===== src/rtl/booth_operand_sequencer.sv =====
// Buffers signed operand pairs, loads them into the Booth core (multiplicand, then multiplier), and returns the product MUL_LATENCY+3 cycles after pop.
// in_ready = FIFO not full (or popping); a held out_valid blocks new starts. Optional ZERO_BYPASS_EN: zero operand skips the core.
module booth_operand_sequencer #(
    parameter int DATA_W      = 16,
    parameter int FIFO_DEPTH  = 4,
    parameter int MUL_LATENCY = 34
) (
    input  logic                  clk,
    input  logic                  rst,
    input  logic                  in_valid,
    output logic                  in_ready,
    input  logic [DATA_W-1:0]     in_mcand,
    input  logic [DATA_W-1:0]     in_mplier,
    output logic [DATA_W-1:0]     mul_data,
    output logic                  mul_start,
    input  logic [2*DATA_W-1:0]   mul_result,
    output logic                  out_valid,
    input  logic                  out_ready,
    output logic [2*DATA_W-1:0]   out_product,
    output logic                  busy
);

    localparam int AW = (FIFO_DEPTH > 1) ? $clog2(FIFO_DEPTH) : 1;
    localparam int CW = $clog2(FIFO_DEPTH + 1);
    localparam int LW = $clog2(MUL_LATENCY);

    typedef struct packed {
        logic [DATA_W-1:0] mcand;
        logic [DATA_W-1:0] mplier;
    } pair_t;

    typedef enum logic [2:0] {
        ST_IDLE,
        ST_LOAD_M,
        ST_LOAD_Q,
        ST_WAIT,
        ST_CAPTURE
    } state_t;

    pair_t             mem [FIFO_DEPTH];
    logic [AW-1:0]     wr_ptr;
    logic [AW-1:0]     rd_ptr;
    logic [CW-1:0]     count;
    state_t            state;
    state_t            state_nxt;
    logic [DATA_W-1:0] mcand_q;
    logic [DATA_W-1:0] mplier_q;
    logic [LW-1:0]     wait_cnt;
    logic              fifo_empty;
    logic              push;
    logic              pop;
    logic              skip_core;

    assign fifo_empty = (count == '0);
    // A product accepted this cycle frees IDLE to pop immediately, giving one op per MUL_LATENCY+3 cycles.
    assign pop      = (state == ST_IDLE) && !fifo_empty && (!out_valid || out_ready);
    assign in_ready = (count != CW'(FIFO_DEPTH)) || pop;
    assign push     = in_valid && in_ready;

`ifdef ZERO_BYPASS_EN
    logic zero_q;
    assign skip_core = (mem[rd_ptr].mcand == '0) || (mem[rd_ptr].mplier == '0);
`else
    assign skip_core = 1'b0;
`endif

    always_ff @(posedge clk) begin
        if (push) begin
            mem[wr_ptr] <= '{mcand: in_mcand, mplier: in_mplier};
        end
    end

    always_ff @(posedge clk or negedge rst) begin
        if (!rst) begin
            wr_ptr <= '0;
            rd_ptr <= '0;
            count  <= '0;
        end else begin
            if (push) begin
                wr_ptr <= wr_ptr + AW'(1);
            end
            if (pop) begin
                rd_ptr <= rd_ptr + AW'(1);
            end
            case ({push, pop})
                2'b10:   count <= count + CW'(1);
                2'b01:   count <= count - CW'(1);
                default: count <= count;
            endcase
        end
    end

    always_ff @(posedge clk or negedge rst) begin
        if (!rst) begin
            state    <= ST_IDLE;
            mcand_q  <= '0;
            mplier_q <= '0;
            wait_cnt <= '0;
        end else begin
            state <= state_nxt;
            if (pop) begin
                mcand_q  <= mem[rd_ptr].mcand;
                mplier_q <= mem[rd_ptr].mplier;
            end
            if (state == ST_LOAD_Q) begin
                wait_cnt <= LW'(MUL_LATENCY - 1);
            end else if (state == ST_WAIT) begin
                wait_cnt <= wait_cnt - LW'(1);
            end
        end
    end

    always_comb begin
        state_nxt = state;
        mul_data  = '0;
        mul_start = 1'b0;
        busy      = 1'b1;
        case (state)
            ST_IDLE: begin
                busy = 1'b0;
                if (pop) begin
                    state_nxt = skip_core ? ST_CAPTURE : ST_LOAD_M;
                end
            end
            ST_LOAD_M: begin
                mul_data  = mcand_q;
                mul_start = 1'b1;
                state_nxt = ST_LOAD_Q;
            end
            ST_LOAD_Q: begin
                mul_data  = mplier_q;
                state_nxt = ST_WAIT;
            end
            ST_WAIT: begin
                mul_data = mplier_q;
                // Counter reaches zero on the same edge that enters CAPTURE.
                if (wait_cnt == LW'(1)) begin
                    state_nxt = ST_CAPTURE;
                end
            end
            ST_CAPTURE: begin
                state_nxt = ST_IDLE;
            end
            default: begin
                state_nxt = ST_IDLE;
            end
        endcase
    end

`ifdef ZERO_BYPASS_EN
    always_ff @(posedge clk or negedge rst) begin
        if (!rst) begin
            zero_q <= 1'b0;
        end else if (pop) begin
            zero_q <= skip_core;
        end
    end
`endif

    always_ff @(posedge clk or negedge rst) begin
        if (!rst) begin
            out_valid   <= 1'b0;
            out_product <= '0;
        end else if (state == ST_CAPTURE) begin
            out_valid <= 1'b1;
`ifdef ZERO_BYPASS_EN
            out_product <= zero_q ? '0 : mul_result;
`else
            out_product <= mul_result;
`endif
        end else if (out_valid && out_ready) begin
            out_valid <= 1'b0;
        end
    end

endmodule


===== config.mk =====
export PLATFORM = asap7
export DESIGN_NAME = booth_operand_sequencer
export DESIGN_NICKNAME = d
export VERILOG_FILES = /design/src/rtl/booth_operand_sequencer.sv
export SDC_FILE = /design/constraint.sdc
export NUM_CORES = 1
export LEC_CHECK = 0
export BUFFER_PORTS_ARGS = -buffer_cell BUFx3_ASAP7_75t_R
export CAP_MARGIN = 20
export CORE_ASPECT_RATIO = 0.7
export CORE_MARGIN = 1
export CORE_UTILIZATION = 35
export CORNER = BC
export CTS_CLUSTER_DIAMETER = 15
export DETAILED_ROUTE_END_ITERATION = 8
export PLACE_DENSITY = 0.55
export SLEW_MARGIN = 20
export SYNTH_ARGS = -nofsm -noshare
export SYNTH_HDL_FRONTEND = slang
export SYNTH_SLANG_ARGS = --single-unit

===== constraint.sdc =====
# times in ps, capacitances in fF
create_clock -name clk -period 555 [get_ports clk]
set_input_delay 83.25 -clock clk [delete_from_list [all_inputs] [get_ports clk]]
set_output_delay 83.25 -clock clk [all_outputs]
set_load 1 [all_outputs]

# Word level (Yosys, flattened, before mapping)
# Memory sizes are Yosys's and may differ from the RTL's. A register that Yosys moved wholly into a read port is not among the register bits.
# Cells that the tools add are included.
[word_totals]
output_inout_bits = 52
mem_count = 1
elab_cells = 52
inputBits = 68
mem_bits_rw = 128
regBits = 49
[classes]
n_addsub = 5
eq_ne = 10
n_mux = 13
n_reduce_logical = 16
[mem_list]
columns = ["memory", "depth", "width", "read_ports", "rd_clocked_by_memory_dff", "wr", "line", "text"]
rows = [
  ["mem", 4, 32, 1, 1, 1, "40", "pair_t mem [FIFO_DEPTH];"],
]
[ops]
columns = ["operator", "count"]
rows = [
  ["16-bit case mux with 2 select lines", 1],
  ["6-bit 2-to-1 mux", 2],
  ["3-bit case mux with 4 select lines", 1],
  ["3-bit by 2-bit equality test with 1-bit output, second input constant", 2],
  ["6-bit by 1-bit equality test with 1-bit output, second input constant", 1],
  ["3-bit zero test", 2],
  ["1-bit 2-to-1 mux", 6],
  ["3-bit 2-to-1 mux", 2],
  ["3-bit case mux with 2 select lines", 1],
  ["2-bit nonzero test", 3],
  ["6-bit by 1-bit subtractor with 6-bit output, second input constant", 1],
  ["2-bit by 1-bit adder with 2-bit output, second input constant", 2],
  ["1-bit logical AND", 4],
  ["3-bit by 1-bit adder with 3-bit output, second input constant", 1],
  ["3-bit by 1-bit equality test with 1-bit output, second input constant", 1],
  ["3-bit equality test, second input constant", 1],
  ["1-bit zero test", 3],
  ["3-bit inequality test, second input constant", 1],
  ["3-bit by 1-bit subtractor with 3-bit output, second input constant", 1],
  ["2-bit by 1-bit equality test with 1-bit output, second input constant", 1],
  ["2-bit equality test, second input constant", 1],
  ["1-bit logical OR", 2],
  ["2-bit by 1-bit inequality test with 1-bit output, second input constant", 1],
  ["2-bit inequality test, second input constant", 1],
  ["2 further kinds", 2],
]

# Longest topological paths before layout
# Gate-level depths: netlist (run 1).
[depth]
ltp_word = 8
ltp_mapped = 6
depth_no_buf = 5

# Least setup slack after synthesis (run 1)
# OpenSTA, ideal clock, no wires.
[synth_path]
kind = "flip-flop to output port"
start = "register state[2]"
end = "output port mul_data[10]"
arrival_ps = 148.7
path_stages_with_launch = 6
t_required_ps = 471.8
path_slack_ps = 323.1
cell_sequence = "DFFASRHQNx1 INVx1 OR3x1 BUFx2 BUFx2 OAI22x1"
[synth_between]
elab_chain_len = 3
elab_cells_between_ends = 5
[synth_lines]
columns = ["element", "line", "text"]
rows = [
  ["start: declaration", "44", "state_t state;"],
  ["start signal: assignment", "100", "state <= state_nxt;"],
  ["3-bit by 2-bit equality test with 1-bit output", "118", "case (state)"],
  ["2-bit OR reduction (no line)", "n/a", ""],
  ["16-bit case mux with 2 select lines *", "118", ""],
  ["end: declaration", "14", "output logic [DATA_W-1:0] mul_data,"],
]
# Mark *: on every way between the ends. The rest lies on a longest branch, timed or not.

# Worst setup path after layout (run 1)
[layout_path]
start = "register state[2]"
end = "output port mul_data[9]"
# The elaborated chain is that of the path after synthesis.

==> flow_metrics.py, run 1 <==
metrics = {
    "yosys": {
        "ys_seq_area_share_pct": 46.2,
        "yosysWarnings": 1,
        "synth_area_um2": 147,
        "async_flop_share_pct": 38.8,
        "syn_inst": 1001,
        "ys.flop_type": "DFFHQNx1",
        "synth.avg_cell_area_um2": 0.147,
        "synth.distinct_cells": 35,
        "ys_ff_latch": 209,
    },
    "worst_setup_path": {
        "path_cells": "INVx1, OR3x1, INVx2, AO32x1, BUFx3",
        "rrSetupSlack_ps": 222,
        "r2r-start": "state[2]",
        "slowest_delay_ps": 75,
        "arrival_ps": 297,
        "critPathCaptureType": "primary output",
        "cp_slowest_cell": "OR3x1",
        "critical-path-top-delay-family": "simple AND/OR/NAND/NOR gates",
        "crit_required_ps": 472,
        "startpoint_type": "flop",
        "startpoint": "state[2]",
        "critical_path_class": "reg2out",
        "cp_num_buf_inv": 3,
        "worstPathMaxFanout": 14,
    },
    "power": {
        "clkPwrFrac_pct": 14.0,
        "p_sw_share_pct": 37.6,
        "p_total_mw": 2.98,
        "power_density_mw_per_mm2": 18400,
        "p_int_mw": 1.86,
        "comb_power_share_pct": 43.9,
        "seqPwrFrac_pct": 42.1,
        "vdd_ir_drop_max_v": 0.00488,
        "leakage_nw": 84.5,
        "p_switching_mw": 1.12,
    },
    "sta": {
        "grt_setup_unrepaired": "no",
        "maxSlewViolCount": 0,
        "worst_slew_pin_slew_ps": 235,
        "final.setup.tns_ps": 0,
        "setup_violations": 0,
        "slew_headroom_pct": 26.5,
        "fmax_mhz": 2630,
        "fin_crit_sh_pct": 68.6,
        "finClkSkew_ps": 7.21,
        "fin_crit_ps": 381,
        "hold_viol_final": 0,
    },
    "global_route": {
        "grt_pass1_wl_um": 4990,
        "grt_pass1_vias": 8526,
        "grt_max_degree": 72,
        "overflow": 0,
        "track_usage_pct": 7.84,
    },
    "cells_and_area": {
        "antennaDiodeCount": 0,
        "nets": 1215,
        "drive_gt1_share_pct": 23.3,
        "areaGrowthSynthToFinish_pct": 9.81,
        "final_cell_count_no_fill": 1279,
    },
    "place": {
        "gp_congestion": 0.554,
        "hpwlAfterDp_um": 2160,
        "numPortBuffers": 119,
        "dp.cells": 1258,
    },
    "routing": {
        "wl_um": 3380,
        "ant_nets": 0,
        "vias": 9720,
        "drc": 0,
        "m2_length_um": 1560,
        "route.m4.wl_um": 239,
        "drtPass1Iterations": 4,
        "dr.first_iter.drc_count": 210,
        "viasPerCell": 7.60,
        "wl_m3_um": 1450,
        "routedWlPerCell_um": 2.64,
    },
    "clock_tree": {
        "htree_num_levels": 1,
        "insertion_delay_ps": 63,
        "cts_setup_buffers": 0,
        "clk_pin_slew_ps": 14,
        "cts_buffer_depth": 3,
        "ctsHoldBuffers": 0,
        "cts_tree": "done",
        "cts-resized-gates": 0,
        "clock_sinks": 209,
        "cts_root_buffer": "BUFx8",
        "numCtsBuffers": 13,
    },
    "hold_path": {
        "hold_class": "in2async",
    },
    "floorplan": {
        "row_count": 63,
        "die_w_um": 26.5,
        "die_h_um": 19.2,
        "pin_count": 120,
        "start_util_pct": 35.4,
        "coreArea_um2": 416,
        "dieArea_um2": 508,
    },
    "status": {
        "status": "complete, no violations",
    },
    "flow_run": {
        "drv_cap": 0,
    },
}
==> Yosys cell counts, drive strengths merged, types with 7 or more instances <==
cell,n,area share [%]
NAND2,181,11
OAI22,140,14
DFFHQN,128,25
INV,112,3.4
BUF,83,6.3
DFFASRHQN,81,21
OA211,53,4.2
NOR2,51,3.0
AO21,36,2.1
AND2,25,1.5
OR3,20,1.2
AOI21,19,1.5
OA21,19,1.3
AO221,16,1.6
AND3,13,0.85
XNOR2,7,0.76
==> per-layer routing <==
metal | global-route usage (%) | part of all wire (%)
M4 | 2.18 | 7.1
M6 | 0 | 0
M3 | 13.7 | 43
M7 | 0 | 0
M5 | 1.77 | 3.6
M2 | 20.9 | 46
==> worst paths after layout <==
check / to / depth (start not counted)
max in group asynchronous: mcand_q[14] / 2
min in group clk: out_product[9] / 2
max: mul_data[9] / 5
min reg2reg: mem[1][21] / 1
min: out_product[5] / 1
max reg2reg: mem[3][19] / 5
==> power groups by stage <==
stage	clock [mW]	combinational [mW]	sequential [mW]
2_1_floorplan	0	1.15	1.22
3_3_place_gp	0	1.30	1.27
3_5_place_dp	0	1.31	1.27
4_1_cts	0.422	1.31	1.26
5_1_grt	0.437	1.37	1.27
6_report	0.416	1.31	1.25
==> placed cells by master (no fill, tap or decap), drive strengths merged <==
cell type / instances
NAND2: 181
BUF: 152
OAI22: 140
DFFHQN: 128
INV: 115
DFFASRHQN: 81
TIEHI: 81
OA211: 53
NOR2: 51
AO21: 36
AND2: 25
OR3: 20
OA21: 19
AOI21: 19
AO221: 16
AND3: 13
XNOR2: 7
AO32: 5
OR2: 2
OR4: 2
AND5: 2
AO211: 1
OAI21: 1
AO33: 1
NAND3: 1
XOR2: 1
==> flip-flops by register name, indices dropped and copies added, names as in the netlist <==
register     count
wr_ptr           2
mcand_q         16
out_product     32
mplier_q        16
wait_cnt         6
rd_ptr           2
count            3
state            3
out_valid        1
mem            128
==> area by class of cell <==
type | instances | area (µm²)
tie cells | 81 | 3.54
repair buffers | 134 | 12.1
fillers | 2053 | 254
multi-input cells | 596 | 65.0
clock buffers | 18 | 4.23
clock inverters | 3 | 0.262
well taps | 126 | 3.67
flip-flops and latches | 209 | 68.0
inverters | 112 | 4.94
==> through the flow <==
step / instance area (µm²) / hold WS, ps / setup WS, ps / util [%]
6_report: 162 / 26.9 / 174 / 38.9
5_1_grt: 162 / 26.6 / 162 / 38.9
4_1_cts: 162 / 30.0 / 172 / 38.9
3_5_place_dp: 157 / 34.5 / 233 / 37.8
3_3_place_gp: 157 / 34.1 / 235 / 37.7
2_1_floorplan: 151 / 33.2 / 323 / -
==> cells by family (layout without fill, tap and decap cells) <==
family | count (synthesis) | after routing | share of synthesized area, %
xor+xnor | 8 | 8 | 0.871
compound gates | 291 | 291 | 25.3
other cells | 1 | 81 | 0.0297
buf+inv | 195 | 267 | 9.67
simple gates | 297 | 297 | 17.9
flops | 209 | 209 | 46.2
(Power assumes the default switching activity.)
==> run 2: changes to the inputs <==
==> constraint.sdc (replaced) <==
# times in ps, capacitances in fF
create_clock -name clk -period 390 [get_ports clk]
set_input_delay 58.5 -clock clk [delete_from_list [all_inputs] [get_ports clk]]
set_output_delay 58.5 -clock clk [all_outputs]
set_load 1 [all_outputs]
==> flow_metrics.py, run 2 (synthesis results as in run 1) <==
metrics = {
    "power": {
        "p_sw_share_pct": 37.6,
        "power_density_mw_per_mm2": 26100,
        "p_switching_mw": 1.60,
        "comb_power_share_pct": 44.2,
        "p_int_mw": 2.66,
        "seqPwrFrac_pct": 41.3,
        "clkPwrFrac_pct": 14.6,
        "vdd_ir_drop_max_v": 0.00755,
        "leakage_nw": 86.1,
    },
    "sta": {
        "setup_violations": 0,
        "maxSlewViolCount": 0,
        "fin_crit_sh_pct": 91.2,
        "layout_setup_ws_ps": 34.4,
        "fmax_mhz": 2810,
        "final.setup.tns_ps": 0,
        "slew_headroom_pct": 50.5,
        "worst_slew_pin_slew_ps": 158,
        "hold_viol_final": 0,
        "finClkSkew_ps": 6.31,
        "hold_slack_ps": 5.32,
        "fin_crit_ps": 356,
        "grt_setup_unrepaired": "no",
    },
    "hold_path": {
        "hold_class": "in2reg",
    },
    "floorplan": {
        "row_count": 63,
        "die_w_um": 26.5,
        "start_util_pct": 35.4,
        "dieArea_um2": 508,
        "die_h_um": 19.2,
        "coreArea_um2": 416,
        "pin_count": 120,
    },
    "clock_tree": {
        "cts_buffer_depth": 3,
        "numCtsBuffers": 13,
        "insertion_delay_ps": 63,
        "cts_setup_buffers": 0,
        "cts_tree": "done",
        "clk_pin_slew_ps": 15,
        "htree_num_levels": 1,
        "cts_root_buffer": "BUFx8",
        "clock_sinks": 209,
    },
    "routing": {
        "viasPerCell": 7.54,
        "ant_nets": 0,
        "wl_um": 3320,
        "drtPass1Iterations": 4,
        "dr.first_iter.drc_count": 298,
        "drc": 0,
        "routedWlPerCell_um": 2.58,
        "vias": 9724,
    },
    "worst_setup_path": {
        "endpoint": "mul_data[9]",
        "crit_required_ps": 332,
        "critical_path_class": "reg2out",
        "worstPathMaxFanout": 14,
        "cp_slowest_cell": "OR3x1",
        "startpoint": "state[2]",
        "arrival_ps": 297,
        "r2r-start": "state[2]",
        "critPathCaptureType": "primary output",
        "path_cells": "INVx1, OR3x1, INVx2, AO32x1, BUFx3",
        "rrSetupSlack_ps": 103,
        "reg2reg_depth": 5,
        "r2r_end": "mem[0][4]",
        "startpoint_type": "flop",
        "slowest_delay_ps": 73,
    },
    "cells_and_area": {
        "nets": 1224,
        "top_regs": "mem (128), out_product (32)",
        "final_cell_mix": "180 x NAND2x1, 140 x OAI22x1, 138 x BUFx3, 128 x DFFHQNx1, 110 x INVx1",
        "drive_gt1_share_pct": 24.0,
        "areaGrowthSynthToFinish_pct": 11.0,
        "largest_register": "mem",
        "final_common_cell": "NAND2x1",
        "antennaDiodeCount": 0,
        "largest_register_ffs": 128,
        "utilization_pct": 39.3,
        "final_area_um2": 163,
        "fill_cells": 1995,
    },
    "global_route": {
        "grt_pass1_wl_um": 4970,
        "grt_max_degree": 72,
        "track_usage_pct": 7.76,
        "overflow": 0,
        "grt_pass1_vias": 8591,
    },
    "status": {
        "status": "complete, no violations",
    },
    "place": {
        "placed_area_um2": 158,
        "hpwlAfterDp_um": 2150,
        "numPortBuffers": 119,
        "gp_congestion": 0.546,
        "preCtsSetupSlack_ps": 104,
    },
    "flow_run": {
        "drv_cap": 0,
    },
}
[run 2: power by group through the flow]
stage / logic (mW) / registers [mW] / clock network, mW
global route: 1.98 / 1.78 / 0.652
floorplan: 1.63 / 1.74 / 0
detailed placement: 1.88 / 1.79 / 0
global placement: 1.87 / 1.79 / 0
finish: 1.88 / 1.76 / 0.620
CTS: 1.89 / 1.76 / 0.630
[run 2: timing repair]
action                     in CTS  in global routing
hold endpoints to repair        0                  3
hold buffers                    0                  1
setup endpoints to repair       0                  0
resized for setup               0                  0
[run 2: metrics by stage]
stage | cells | power [mW]
2_1_floorplan | 1081 | 3.37
3_3_place_gp | 1265 | 3.66
3_5_place_dp | 1266 | 3.67
4_1_cts | 1288 | 4.28
5_1_grt | 1289 | 4.41
6_report | 1289 | 4.26
[run 2: cell type report]
| type | count | area [µm²] | share of cell area, % |
|---|---|---|---|
| clock buffer | 20 | 4.49 | 2.75 |
| clock inverter | 2 | 0.554 | 0.339 |
| inverter | 112 | 4.94 | 3.02 |
| multi-input combinational | 596 | 65.0 | 39.8 |
| sequential | 209 | 68.0 | 41.6 |
| tap | 126 | 3.67 | 2.25 |
| tie | 81 | 3.54 | 2.17 |
| timing repair buffer | 143 | 13.3 | 8.11 |
[run 2: how the worst min path moves through the flow]
stage | startpoint | to | slack (ps) | cells after the start
after floorplan | mem[1][10] | mem[1][10] | 33 | 1
after global placement | mem[1][11] | mem[1][11] | 34 | 1
after detailed placement | mem[1][28] | mem[1][28] | 34 | 1
after CTS | rst | out_product[10] | 1 | 1
after global routing | mul_result[19] | out_product[19] | 1 | 2
final | mul_result[19] | out_product[19] | 5 | 2
[run 2: worst max-delay path: cells and delay by family (launching register included)]
| family | cells | cell delay, ps |
|---|---|---|
| simple gates | 1 | 73 |
| flops | 1 | 69 |
| buf+inv | 3 | 64 |
| compound gates | 1 | 24 |
[run 2: layer usage]
layer | global-route usage [%] | vias to the layer above | routed length, µm
M5 | 1.92 | 0 | 131
M1 | - | 3615 | -
M6 | 0 | 0 | 0
M7 | 0 | - | 0
M4 | 1.44 | 120 | 225
M2 | 21.0 | 5512 | 1520
M3 | 13.7 | 477 | 1440
